## src/rtl/align_shifter_pipe.sv

```systemverilog
// -----------------------------------------------------------------------------
// align_shifter_pipe
//
// Pipelined mantissa alignment shifter for FP adder datapaths. The smaller
// operand's significand, extended by two zero bits, is right-shifted by the
// exponent difference. The shift amount is resolved a few bits per stage,
// starting with the most significant bits. Guard, round and sticky bits are
// produced for the rounding stage. An exponent difference too large for the
// shift field saturates the shift. An optional arithmetic mode fills the
// vacated bits with the sign bit.
//
// Ports:
//   clk, rst              clock (rising edge), asynchronous active-high reset
//   in_valid / in_ready   input handshake
//   in_mant               significand to align (WIDTH bits)
//   in_shamt              low exponent-difference bits (SHAMT_W bits)
//   in_exp_hi             upper exponent-difference bits; any 1 saturates
//   in_arith              1 = sign fill, 0 = zero fill
//   in_tag                sideband tag carried with the operand
//   out_valid / out_ready output handshake
//   out_mant              aligned significand
//   out_guard, out_round  first and second bits below the out_mant LSB
//   out_sticky            OR of all discarded bits below the round bit
//   out_tag               tag of this result
// -----------------------------------------------------------------------------
module align_shifter_pipe #(
  parameter int WIDTH    = 24,
  parameter int SHAMT_W  = 5,
  parameter int EXP_HI_W = 3,
  parameter int LATENCY  = 2,
  parameter int TAG_W    = 4
) (
  input  logic                clk,
  input  logic                rst,
  input  logic                in_valid,
  output logic                in_ready,
  input  logic [WIDTH-1:0]    in_mant,
  input  logic [SHAMT_W-1:0]  in_shamt,
  input  logic [EXP_HI_W-1:0] in_exp_hi,
  input  logic                in_arith,
  input  logic [TAG_W-1:0]    in_tag,
  output logic                out_valid,
  input  logic                out_ready,
  output logic [WIDTH-1:0]    out_mant,
  output logic                out_guard,
  output logic                out_round,
  output logic                out_sticky,
  output logic [TAG_W-1:0]    out_tag
);

  localparam int W2  = WIDTH + 2;
  localparam int BPS = (SHAMT_W + LATENCY - 1) / LATENCY;
  localparam logic [SHAMT_W:0] W2_L = (SHAMT_W + 1)'(W2);

  // Shift-amount bits handled by stage k, MSB first. The final stage also
  // covers any remainder because BPS is rounded up.
  function automatic logic [SHAMT_W-1:0] stage_mask(input int k);
    logic [SHAMT_W-1:0] m;
    m = '0;
    for (int i = 0; i < SHAMT_W; i++) begin
      if ((i <= SHAMT_W - 1 - k * BPS) && (i >= SHAMT_W - (k + 1) * BPS)) begin
        m[i] = 1'b1;
      end
    end
    return m;
  endfunction

  // Per-slot state
  logic [W2-1:0]      r_q   [LATENCY];
  logic               st_q  [LATENCY];
  logic [SHAMT_W-1:0] sh_q  [LATENCY];
  logic               sat_q [LATENCY];
  logic               ar_q  [LATENCY];
  logic [TAG_W-1:0]   tag_q [LATENCY];

  logic [LATENCY-1:0] valid_q, valid_d;
  logic [LATENCY-1:0] adv;
  logic [LATENCY-1:0] load;
  logic               ready_c;

  // Advance chain, walked from the output back to the input. ready_c means
  // "the slot downstream of k can take a new operand this cycle".
  always_comb begin
    adv     = '0;
    load    = '0;
    valid_d = valid_q;
    ready_c = out_ready;
    for (int k = LATENCY - 1; k >= 0; k--) begin
      adv[k]  = valid_q[k] & ready_c;
      ready_c = !valid_q[k] | adv[k];
    end
    load[0] = in_valid & ready_c;
    for (int k = 1; k < LATENCY; k++) begin
      load[k] = adv[k-1];
    end
    for (int k = 0; k < LATENCY; k++) begin
      valid_d[k] = load[k] | (valid_q[k] & !adv[k]);
    end
  end

  assign in_ready = ready_c;

  always_ff @(posedge clk or posedge rst) begin
    if (rst) begin
      valid_q <= '0;
    end else begin
      valid_q <= valid_d;
    end
  end

  genvar gi;
  generate
    for (gi = 0; gi < LATENCY; gi++) begin : g_stage
      localparam logic [SHAMT_W-1:0] MASK = stage_mask(gi);

      logic [W2-1:0]      src_r;
      logic               src_st;
      logic [SHAMT_W-1:0] src_sh;
      logic               src_sat;
      logic               src_ar;
      logic [TAG_W-1:0]   src_tag;

      if (gi == 0) begin : g_first
        logic sat0;
        // Saturation is decided once, here. A saturated operand is finished
        // immediately. The remaining stages pass it through unshifted.
        always_comb begin
          sat0    = (|in_exp_hi) || ({1'b0, in_shamt} >= W2_L);
          src_r   = sat0 ? {W2{in_arith & in_mant[WIDTH-1]}} : {in_mant, 2'b00};
          src_st  = sat0 & (|in_mant);
          src_sh  = sat0 ? '0 : in_shamt;
          src_sat = sat0;
          src_ar  = in_arith;
          src_tag = in_tag;
        end
      end else begin : g_next
        always_comb begin
          src_r   = r_q[gi-1];
          src_st  = st_q[gi-1];
          src_sh  = sh_q[gi-1];
          src_sat = sat_q[gi-1];
          src_ar  = ar_q[gi-1];
          src_tag = tag_q[gi-1];
        end
      end

      logic [SHAMT_W-1:0]    amt;
      logic signed [W2-1:0]  ash;
      logic [W2-1:0]         lsh;
      logic [W2-1:0]         nxt_r;
      logic                  lost;

      assign amt   = src_sat ? '0 : (src_sh & MASK);
      // The signed shift gets its own signal. In a mixed-sign ternary the
      // operator would lose its signedness and zero-fill.
      assign ash   = $signed(src_r) >>> amt;
      assign lsh   = src_r >> amt;
      assign nxt_r = src_ar ? ash : lsh;
      // Bits pushed past the LSB by this stage's partial shift
      assign lost  = |(src_r & ~({W2{1'b1}} << amt));

      always_ff @(posedge clk or posedge rst) begin
        if (rst) begin
          r_q[gi]   <= '0;
          st_q[gi]  <= 1'b0;
          sh_q[gi]  <= '0;
          sat_q[gi] <= 1'b0;
          ar_q[gi]  <= 1'b0;
          tag_q[gi] <= '0;
        end else if (load[gi]) begin
          r_q[gi]   <= nxt_r;
          st_q[gi]  <= src_st | lost;
          sh_q[gi]  <= src_sh & ~MASK;
          sat_q[gi] <= src_sat;
          ar_q[gi]  <= src_ar;
          tag_q[gi] <= src_tag;
        end
      end
    end
  endgenerate

  assign out_valid  = valid_q[LATENCY-1];
  assign out_mant   = r_q[LATENCY-1][W2-1:2];
  assign out_guard  = r_q[LATENCY-1][1];
  assign out_round  = r_q[LATENCY-1][0];
  assign out_sticky = st_q[LATENCY-1];
  assign out_tag    = tag_q[LATENCY-1];

endmodule

```

## config.mk

```make
export PLATFORM = asap7
export DESIGN_NAME = align_shifter_pipe
export DESIGN_NICKNAME = d
export VERILOG_FILES = /design/src/rtl/align_shifter_pipe.sv
export SDC_FILE = /design/constraint.sdc
export NUM_CORES = 1
export LEC_CHECK = 0
export BUFFER_PORTS_ARGS = -buffer_cell BUFx2_ASAP7_75t_R
export CORE_MARGIN = 0.75
export CORE_UTILIZATION = 53
export CORNER = TC
export CTS_CLUSTER_SIZE = 28
export DETAILED_ROUTE_END_ITERATION = 8
export PLACE_DENSITY = 0.86
export SYNTH_ARGS = -nofsm -noshare
export SYNTH_HDL_FRONTEND = slang
export SYNTH_SLANG_ARGS = --single-unit
export TNS_END_PERCENT = 10
```

## constraint.sdc

```tcl
# times in ps, capacitances in fF
create_clock -name clk -period 270 [get_ports clk]
set_input_delay 40.5 -clock clk [delete_from_list [all_inputs] [get_ports clk]]
set_output_delay 40.5 -clock clk [all_outputs]
set_load 3 [all_outputs]
```

## Word level (Yosys, flattened, before mapping)

Index checks and enable logic that the tools add are counted.

- Output and inout port bits: 33
- Register bits after elaboration: 68
- Bits of input ports: 41
- Logic and storage cells: 49

- Order comparisons: 1
- Multiplexer cells: 6
- Shift-type cells: 6
- Bitwise gates (word level): 17
- Reduce and logical (&&, ||, !) cells: 9

Operator list:

| cell | number |
|---|---|
| 26-bit two-way mux | 3 |
| 26-bit AND | 2 |
| 26-bit inverter | 2 |
| 26-bit OR reduction | 2 |
| 26-bit by 2-bit left shift with 26-bit output (first input constant) | 1 |
| 26-bit by 5-bit left shift with 26-bit output (first input constant) | 1 |
| 26-bit by 2-bit >> shifter with 26-bit output | 1 |
| 26-bit by 5-bit >> shifter with 26-bit output | 1 |
| 26-bit by 2-bit >>> shifter with 26-bit output | 1 |
| 26-bit by 5-bit >>> shifter with 26-bit output | 1 |
| 24-bit OR reduction | 1 |
| 5-bit two-way mux | 2 |
| 1-bit AND | 7 |
| 1-bit OR | 6 |
| 5-bit greater-or-equal comparator (second input constant) | 1 |
| 1-bit zero test | 4 |
| 3-bit OR reduction | 1 |
| 2-bit two-way mux | 1 |
| 1-bit logical OR | 1 |

## Depth between registers and ports, before layout

Gate-level depths: netlist (run 1).

- Depth after elaboration: 9
- Depth in mapped cells: 8
- Mapped depth without buffers: 5

## Worst setup path after synthesis (run 1)

OpenSTA, ideal clock, no wires.

- Kind: input port to flip-flop
- Start point: in in_shamt[3]
- End point: reg r_q, in the netlist g_stage[1].src_r[5]
- Arrival time: 258.3 ps
- Path buffers: 3
- Stages: 8
- Path slack: -16.9 ps
- Setup time: 28.6 ps
- Data required time: 241.4 ps
- Cell sequence: BUFx6f OA211x2 BUFx6f BUFx12f OR3x1 OA211x2 OA211x2 AOI221x1

- Cells in the longest elaborated chain, start to end: 6
- Elaborated cells on any way between the ends: 8
- Those cells by class: order compare (1); shift (2); mux (4); reduce/logical (1)

RTL lines:

| element | line | source |
|---|---|---|
| from (decl) | 38 | `input logic [SHAMT_W-1:0] in_shamt,` |
| 5-bit greater-or-equal comparator | 128 | `sat0 = (\|in_exp_hi) \|\| ({1'b0, in_shamt} >= W2_L);` |
| 1-bit logical OR | 128 |  |
| 5-bit two-way mux | 131 | `src_sh = sat0 ? '0 : in_shamt;` |
| 5-bit two-way mux | 153 | `assign amt = src_sat ? '0 : (src_sh & MASK);` |
| 26-bit by 5-bit >> shifter with 26-bit output or 26-bit by 5-bit >>> shifter with 26-bit output (tied branches) | 157, 156 |  |
| 26-bit two-way mux (*) | 158 | `assign nxt_r = src_ar ? ash : lsh;` |
| to (signal, indexed assignment) | 171 | `r_q[gi] <= nxt_r;` |
| to (decl) | 69 | `logic [W2-1:0] r_q [LATENCY];` |

Every way passes the cells marked *; elsewhere a longest branch is shown, timed or not.
A chain may end at the register's enable or synchronous reset.

## Worst setup path in the final report (run 1)

- Start point: reg sat_q, in the netlist g_stage[1].src_sat
- End point: reg r_q, in the netlist out_mant[3]

- Cells in the longest elaborated chain, start to end: 3
- Elaborated cells on any way between the ends: 4
- Those cells by class: shift (2); mux (2)

RTL lines:

| element | line | source |
|---|---|---|
| from (decl) | 72 | `logic sat_q [LATENCY];` |
| from (signal, indexed assignment) | 174 | `sat_q[gi] <= src_sat;` |
| 2-bit two-way mux (*) | 153 |  |
| 26-bit by 2-bit >> shifter with 26-bit output or 26-bit by 2-bit >>> shifter with 26-bit output (tied branches) | 157, 156 |  |
| 26-bit two-way mux (*) | 158 |  |

Marked as above.

==> results.md, run 1 <==
* Worst Reg-to-Reg Cells at 6
* Cells after Synth at 550
* Gr usage total at between 10% and 20%
* Max cap viols at 0
* Crit start category: flop
* Most frequent CP cell: BUFx3
* Core ar. at around 130 um2
* CTS Buf Count at 9
* ANT cells at 0
* VDD IR-drop max at ~3.5 mV
* Hold_sp: out_ready
* Crit-path cells: BUFx3, NAND2x1, BUFx3, OR3x1, OA211x2, AOI21x1
* M3 usage at between 20% and 30%
* Asr flop ratio synth at 100%
* Net Sw Power at between 300 and 400 uW
* CP Class: reg -> reg
* CTS Root Cell: BUFx4
* Max Freq at between 3000 and 4000 MHz
* Clock share of power at 21.6%
* Switch share at between 30% and 40%
* Vias in the first global route at approximately 5,200
* Residual overflow from global routing at 0
* Seq/Total Area, Yosys at 36.6%
* Layout cell share with drive strength beyond 1 at roughly two fifths
* Nets at roughly 750
* Routed WL per cell at roughly 1.8 um
* Die ar. at around 170 um2
* RSZ-0062 raised after global routing: false
* Hold path cells at 3
* I/O pin total at between 70 and 80
* Yosys reg bits at approximately 70
* Hold Crit Class: in -> reg
* Max Fanout on Critical Path at 27
* Cell count after placement at ~780
* R2R Path Start: g_stage[1].src_sat
* Post-route setup TNS at 0 ps
* DRC errors left at 0
* Critical path required time at 315 ps
* Max H-tree Level at 3
* Min Tclk post-route at roughly 260 ps
* Slowest CP cell: DFFASRHQNx1
* Vias/cell at between 7 and 8
* Placer congestion estimate at 0.603
* First-pass DRT Iterations at 4
* Syn Area/Cell at 0.128 um2
* M2 Use GR at roughly a quarter
* CTS tree: built
* CTS Buffer Depth at 2
* Final Total Pwr at just under 900 uW
* Critical Path Start: g_stage[1].src_sat
* Effective utilization at floorplan at 54.1%
* Tightest Pin Transition at roughly 120 ps
* Global route hottest layer: M2
* Cell row count at 42
* Layout Cells excl Fill at about 800
* Top post-synthesis cells by area: DFFASRHQNx1, OA21x2, OA211x2
* Chip Width at between 10 and 15 um
* Synth-to-layout area growth at 20.2%
* CP endpoint kind: flop
* CTS clk-pin slew, worst paths at between 20 and 25 ps
* Top-area cell type share of the netlist area at a little over a third
* Post-layout util at between 60 and 70%
* Fin crit share at between 90% and 100%
* HPWL after detailed placement at around 1.2 mm
* Endpoints failing setup at 0
* Pin count of the biggest net entering global routing at 69
* Vias at around 5,700
* YS warnings at 1
* Mapped Area at 70.5 um2
* Final Skew at between 4 and 5 ps
* Part of the power in registers at between 40% and 50%
* Post CTS Setup Buffer Count at 0
* Crit path largest cell delay at 69 ps
* Slew margin rel. at between 60% and 70%
* Int Pwr at about 560 uW
* Die height at approximately 13 um
* Most used DFF post-synth: DFFASRHQNx1
* Max-slew violations at 0
* Routing usage on M4 at under 10%
* Status: complete, no violations
* Endpoints failing hold at 0
* Leading area contributor after synthesis: DFFASRHQNx1
* I/O Buffers at 73
* Combinational fraction of design power at 36.4%
* Initial DRC count at 163
* DRT Wirelength at roughly 1.5 mm
* Global-route wire length before repair at between 2 and 2.5 mm
* Post-route ant nets at 0
* Netlist cell types at 30
* Crit path DAT at 309 ps
* LEAKAGE at around 62 nW
* Cell Pwr Density at ~10,000 mW/mm2
* CTS Sinks at 68
* Worst skew pair latency at approximately 63 ps
## cells by family after synthesis
group | count (synthesis) | synth area share (%)
and+or+nand+nor | 167 | 21.4
AOI/OAI and AO/OA | 211 | 33.2
DFF | 68 | 36.6
buffers and inverters | 103 | 8.77
other | 1 | 0.0620
## flip-flops by register name (all words and copies together) (netlist names)
signal	count
out_mant	24
valid_q	2
out_tag	4
g_stage.src_ar	1
g_stage.src_sat	1
g_stage.src_sh	2
out_guard	1
out_sticky	1
g_stage.src_tag	4
out_round	1
g_stage.src_r	26
g_stage.src_st	1
## metal layers
layer / vias up / part of all wire, % / wire (um)
M1: 2218 / - / -
M2: 3010 / 35 / 517
M3: 464 / 50 / 735
M4: 45 / 12 / 177
M5: 0 / 2.3 / 34
M6: 0 / 0 / 0
M7: - / 0 / 0
## per-stage QoR
stage               cell area, um2  worst slack (ps)  hold WS, ps
floorplan                     73.6             -8.91         37.3
global placement              82.6             -20.0         56.5
detailed placement            82.6             -26.0         57.2
CTS                           84.7              5.06         2.12
global route                  84.7             0.500        0.622
finish                        84.7              5.89         3.16
## final timing paths
check                               endpoint  slack [ps]
worst max register to register   out_mant[3]           6
min in group asynchronous       out_mant[17]           6
worst min-delay path              valid_q[1]           3
worst min register to register  out_mant[23]          56
max in group asynchronous          out_guard         222
worst max-delay path             out_mant[3]           6
## worst max-delay path, delay by kind of cell (launching register included)
kind | cells | cell delay [ps]
DFF | 1 | 69
AOI/OAI and AO/OA | 2 | 49
and+or+nand+nor | 2 | 48
buffers and inverters | 2 | 70
## cell type report
class	count	area [um2]
inverters	58	2.55
tie cells	68	2.97
flip-flops and latches	68	25.8
well taps	84	2.45
multi-input cells	378	38.6
fillers	693	45.7
clock buffers	10	1.09
clock inverters	6	0.467
repair buffers	130	10.8
## cell usage in the layout, fill, tap and decap left out, types with 4 or more instances in the layout
cell type,count
OR4x1,12
AO21x1,45
INVx3,4
AO22x1,6
BUFx4,9
NOR2x1,18
OA21x2,55
OA211x2,42
NAND2x1,25
DFFASRHQNx1,68
TIEHIx1,68
BUFx3,39
INVx1,57
AND3x1,34
AO221x1,9
AND2x2,25
OR2x2,8
AO32x1,7
BUFx2,80
BUFx6f,11
OR3x1,36
AOI21x1,31
OAI21x1,6
## repair_timing
| action | CTS | global route |
|---|---|---|
| hold buffers | 7 | 0 |
| endpoints found under the setup margin | 0 | 4 |
| hold endpoints to repair | 7 | 0 |
| resized for setup | 0 | 1 |
## synth_stat cells (all sizes together), types with 3 or more instances
| library cell | number |
|---|---|
| OR3 | 36 |
| AO21 | 45 |
| AOI21 | 31 |
| OR2 | 8 |
| OA211 | 42 |
| AO22 | 6 |
| AOI22 | 3 |
| INV | 58 |
| NOR2 | 18 |
| OA31 | 3 |
| OA21 | 55 |
| AND3 | 34 |
| AO221 | 9 |
| OA22 | 3 |
| OAI21 | 6 |
| NAND2 | 26 |
| AO32 | 7 |
| OR4 | 12 |
| DFFASRHQN | 68 |
| AND4 | 3 |
| NOR3 | 3 |
| BUF | 45 |
| AND2 | 25 |
## power by group through the flow
| stage | logic (mW) | registers (mW) | clock network [mW] |
|---|---|---|---|
| 2_1_floorplan | 0.244 | 0.370 | 0 |
| 5_1_grt | 0.336 | 0.374 | 0.203 |
| 3_3_place_gp | 0.315 | 0.376 | 0 |
| 4_1_cts | 0.321 | 0.370 | 0.192 |
| 3_5_place_dp | 0.319 | 0.378 | 0 |
| 6_report | 0.321 | 0.370 | 0.190 |
Note: power is estimated with default switching activity, not from simulation.
==> run 2: changes to the inputs <==
--- a/config.mk
+++ b/config.mk
@@ -6,6 +6,7 @@
 export NUM_CORES = 1
 export LEC_CHECK = 0
 export BUFFER_PORTS_ARGS = -buffer_cell BUFx2_ASAP7_75t_R
+export CORE_ASPECT_RATIO = 0.7
 export CORE_MARGIN = 0.75
 export CORE_UTILIZATION = 53
 export CORNER = TC
==> constraint.sdc (replaced) <==
# times in ps, capacitances in fF
create_clock -name clk -period 270 [get_ports clk]
set_input_delay 40.5 -clock clk [delete_from_list [all_inputs] [get_ports clk]]
set_output_delay 40.5 -clock clk [all_outputs]
set_load 2 [all_outputs]
==> run 2 against run 1 <==
Net effect: flip-flop and latch count is the same; clock power is 16% higher; critical path depth is 1 lower; clock-buffer cell count increased by 2; combinational power shrank 4%; largest cell class unchanged; power rose by 2.1%.
==> results.md, run 2 (synthesized netlist as in run 1, its figures left out) <==
* Endpoints failing hold at 0
* CTS tree: built
* VDD IR-drop max at approximately 3.6 mV
* Nets at roughly 750
* Crit path buffers/inverters at 1
* Max-slew violations at 0
* Slowest CP cell: DFFASRHQNx1
* Worst Reg-to-Reg Cells at 5
* Reg2reg setup slack at between 4 and 5 ps
* Max Freq at 3760 MHz
* Effective utilization at floorplan at 54.2%
* DRT Wirelength at approximately 1.6 mm
* I/O pin total at 74
* Hold EP: g_stage[1].src_ar
* Chip Width at 15.3 um
* Most frequent cells in the layout: BUFx2, DFFASRHQNx1, TIEHIx1
* Hold_sp: in_arith
* Vias/cell at about 7.5
* CTS Buffer Depth at 2
* Die ar. at 170 um2
* HPWL after detailed placement at 1.22 mm
* Register Area at ~26 um2
* Die height at 11.2 um
* Residual overflow from global routing at 0
* Stages on worst setup path at 5
* CTS Sinks at 68
* Critical R2R Capture: out_mant[1]
* Critical path's top delay family: flip-flops
* Initial DRC count at about 240
* ANT cells at 0
* I/O Buffers at between 70 and 80
* CP endpoint kind: flop
* Multi-input gate area at 38.6 um2
* R2R Path Start: g_stage[1].src_sat
* Synth-to-layout area growth at 19.6%
* Final Skew at approximately 4.1 ps
* Crit path largest cell delay at around 82 ps
* Global-route wire length before repair at 2.49 mm
* Crit start category: flop
* Worst skew pair latency at roughly 64 ps
* Tightest Pin Transition at around 96 ps
* Hold slack final at roughly 7.6 ps
* Hold path cells at 2
* CTS clk-pin slew, worst paths at roughly 22 ps
* Max H-tree Level at 3
* CTS Root Cell: BUFx4
* Routed WL per cell at 1.98 um
* Pin count of the biggest net entering global routing at 48
* CTS Buf Count at 9
* Min Tclk post-route at 266 ps
* Fin crit share at 98.4%
* Vias in the first global route at 5,238
* Critical path required time at 315 ps
* DRC errors left at 0
* Commonest non-fill, non-tap cell in the layout: BUFx2
* Slew margin rel. at between 60% and 70%
* Placer congestion estimate at roughly 0.65
* First-pass DRT Iterations at 4
* Post-route setup TNS at 0 ps
* Post-route ant nets at 0
* Vias at ~5,900
* CP Class: reg -> reg
* Core ar. at 130 um2
* Layout cell share with drive strength beyond 1 at slightly below 40%
* Cell row count at 35
* Status: complete, no violations
* Cell Pwr Density at about 11,000 mW/mm2
* Max cap viols at 0
* RSZ-0062 raised after global routing: false
* Max Fanout on Critical Path at 31
* Gr usage total at 11.3%
* Endpoints failing setup at 0
* Fill cells at ~740
* LEAKAGE at approximately 62 nW
* Hold Crit Class: in -> reg
* Crit path DAT at 311 ps
* Crit-path cells: BUFx3, AND3x1, AO221x1, OA211x2, AOI21x1
* Max FFs per register at 26
[run 2: cell type report]
class / count / share of cell area, %
clock buffers: 12 / 1.75
clock inverters: 4 / 0.432
inverters: 58 / 3.03
multi-input cells: 378 / 45.7
flip-flops and latches: 68 / 30.6
well taps: 70 / 2.42
tie cells: 68 / 3.53
repair buffers: 128 / 12.5
[run 2: repair_timing]
item	in CTS	in global routing
resized for setup	1	0
hold endpoints to repair	28	1
setup endpoints to repair	2	0
setup buffers	0	0
hold buffers	8	1
[run 2: how the worst max path moves through the flow]
| stage | startpoint | to | slack (ps) |
|---|---|---|---|
| 2_1_floorplan | in_shamt[3] | g_stage[1].src_r[5] | -9 |
| 3_3_place_gp | in_shamt[4] | g_stage[1].src_r[12] | -8 |
| 3_5_place_dp | in_shamt[4] | g_stage[1].src_r[10] | -11 |
| 4_1_cts | g_stage[1].src_sat | out_mant[1] | 6 |
| 5_1_grt | g_stage[1].src_sat | out_mant[1] | 1 |
| 6_report | g_stage[1].src_sat | out_mant[1] | 4 |
[run 2: per-layer routing]
metal / up-vias / global-route usage (%) / wire, um
M1: 2214 / - / -
M2: 3129 / 28.0 / 570
M3: 509 / 21.0 / 721
M4: 53 / 3.90 / 226
M5: 0 / 2.67 / 38
M6: 0 / 0 / 0
M7: - / 0 / 0
[run 2: metrics by stage]
stage               instance area (um2)  setup WS, ps  cells  utilization, %  total power, mW
detailed placement                 81.8         -11.4    761            62.9            0.684
floorplan                          73.6         -8.91    617               -            0.602
CTS                                84.3          6.25    785            64.8            0.900
finish                             84.3          4.37    786            64.8            0.900
global route                       84.3          1.12    786            64.8            0.930
global placement                   81.8         -8.21    761            62.9            0.678
[run 2: where the power goes]
group / internal [mW] / switching (mW) / leakage, nW / total, mW
logic: 0.154 / 0.154 / 47.8 / 0.308
registers: 0.324 / 0.0479 / 12.3 / 0.372
clock network: 0.107 / 0.112 / 2.29 / 0.220
total: 0.586 / 0.314 / 62.4 / 0.900
==> run 3: changes to the inputs <==
--- a/config.mk
+++ b/config.mk
@@ -8,12 +8,13 @@
 export BUFFER_PORTS_ARGS = -buffer_cell BUFx2_ASAP7_75t_R
 export CORE_ASPECT_RATIO = 0.7
 export CORE_MARGIN = 0.75
-export CORE_UTILIZATION = 53
+export CORE_UTILIZATION = 54
 export CORNER = TC
+export CTS_BUF_LIST = BUFx2_ASAP7_75t_R
 export CTS_CLUSTER_SIZE = 28
 export DETAILED_ROUTE_END_ITERATION = 8
-export PLACE_DENSITY = 0.86
+export PLACE_DENSITY = 0.87
 export SYNTH_ARGS = -nofsm -noshare
 export SYNTH_HDL_FRONTEND = slang
 export SYNTH_SLANG_ARGS = --single-unit
-export TNS_END_PERCENT = 10
+export TNS_END_PERCENT = 5
==> run 3 against run 2 <==
Net effect: flip-flop and latch count is the same; global-route usage rose by 0.084 points; clock-buffer cell count shrank 1; worst setup slack gained 6.4 ps; core utilization grew 0.89 points; cell count increased by 1.4%; register-to-register slack better by 6 ps; clock skew is 2.9 ps higher; sequential share of layout area is 0.053 points lower; combinational power rose by 2%; critical path type unchanged.
==> results.md, run 3 (synthesized netlist as in run 1, its figures left out) <==
* Min Tclk post-route at approximately 260 ps
* DRC errors left at 0
* First-pass DRT Iterations at 4
* CTS tree: built
* Post-route setup TNS at 0 ps
* Residual overflow from global routing at 0
* Die height at between 10 and 15 um
* Fill cells at a little over 700
* Vias at 5,985
* Die ar. at 168 um2
* Core ar. at ~130 um2
* Endpoints failing setup at 0
* Initial DRC count at 226
* Post CTS Setup Buffer Count at 0
* Status: complete, no violations
* VDD IR-drop max at approximately 2.7 mV
* Max cap viols at 0
* HPWL after detailed placement at approximately 1.2 mm
* Global-route wire length before repair at 2.50 mm
* CTS Sinks at 68
* Crit start category: flop
* Worst slack, placed at -22.1 ps
* Post-layout util at roughly 66%
* Synth-to-layout area growth at 19.8%
* Routed WL per cell at between 1.5 and 2 um
* Worst skew pair latency at 65 ps
* Nets at ~760
* Effective utilization at floorplan at between 50% and 60%
* I/O Buffers at 73
* Reg2reg setup slack at approximately 11 ps
* Max Fanout on Critical Path at 19
* Cell row count at 35
* Max H-tree Level at 3
* Endpoints failing hold at 0
* RSZ-0062 raised after global routing: false
* Most frequent cells in the layout: BUFx2, DFFASRHQNx1, TIEHIx1
* CTS Buffer Depth at 2
* Register Area at between 20 and 30 um2
* CTS Root Cell: BUFx2
* Fin worst setup slack at roughly 11 ps
* CP endpoint kind: flop
* Slew margin rel. at approximately three quarters
* Placer congestion estimate at about 0.65
* DRT Wirelength at 1.55 mm
* Multi-input gate area at about 39 um2
* I/O pin total at 74
* CTS Buf Count at 9
* Hold slack final at about 6.1 ps
* LEAKAGE at around 62 nW
* Chip Width at around 15 um
* Pin count of the biggest net entering global routing at 36
* Vias/cell at between 7 and 8
* Hold Crit Class: in -> reg
* Cell Pwr Density at 9900 mW/mm2
* Post-route ant nets at 0
* Fin crit share at between 90% and 100%
* Final Skew at between 6 and 7 ps
* Final instance area at around 84 um2
* Gr usage total at between 10 and 15%
* Max FFs per register at 26
* Max Freq at around 3900 MHz
* Tightest Pin Transition at a little over 80 ps
* CTS clk-pin slew, worst paths at roughly 36 ps
* Layout cell share with drive strength beyond 1 at 40.3%
* Crit path DAT at around 300 ps
* Vias in the first global route at about 5,300
* CP Class: reg -> reg
* ANT cells at 0
* Commonest non-fill, non-tap cell in the layout: BUFx2
* Max-slew violations at 0
* Critical path required time at ~320 ps
* DP Area at between 80 and 90 um2
-- run 3: area by class of cell --
type,instances,share of cell area (%)
flip-flops and latches,68,30.5
inverters,58,3.02
repair buffers,139,13.5
well taps,70,2.42
tie cells,68,3.52
clock inverters,5,0.414
clock buffers,11,0.949
multi-input cells,378,45.7
-- run 3: worst paths after layout --
path	startpoint	end	depth (start not counted)
setup reg to reg	valid_q[0]	g_stage[1].src_tag[3]	5
min in group asynchronous	rst	g_stage[1].src_r[14]	4
max in group asynchronous	rst	g_stage[1].src_r[2]	5
hold reg to reg	out_mant[0]	out_mant[0]	1
hold / removal	in_valid	valid_q[0]	4
setup / recovery	valid_q[0]	g_stage[1].src_tag[3]	5
-- run 3: worst max-delay path, cell delays in order, from the launching register on --
cell and delay (ps):
DFFASRHQNx1 67, OR3x1 44, NAND2x1 33, BUFx6f 35, BUFx6f 30, OA21x2 25
-- run 3: per-layer routing --
layer	GRT usage, %	wire, um	vias up
M1	-	-	2236
M2	27.8	555	3182
M3	22.3	736	506
M4	3.18	225	61
M5	2.43	36	0
M6	0	0	0
M7	0	0	-
-- run 3: per-stage QoR --
step / power (mW) / instances
6_report: 0.837 / 797
5_1_grt: 0.867 / 797
4_1_cts: 0.837 / 796
3_5_place_dp: 0.688 / 771
3_3_place_gp: 0.681 / 771
2_1_floorplan: 0.602 / 617
-- run 3: timing repair --
action | CTS | global route
endpoints found under the hold margin | 23 | 10
setup endpoints to repair | 0 | 4
hold buffers | 9 | 1
gates resized for setup | 0 | 1
-- run 3: report_power, final --
group          leakage [nW]  internal [mW]  switching [mW]  total (mW)
clock                  1.11         0.0471           0.107       0.154
sequential             12.3          0.323          0.0476       0.370
combinational          48.8          0.158           0.155       0.313
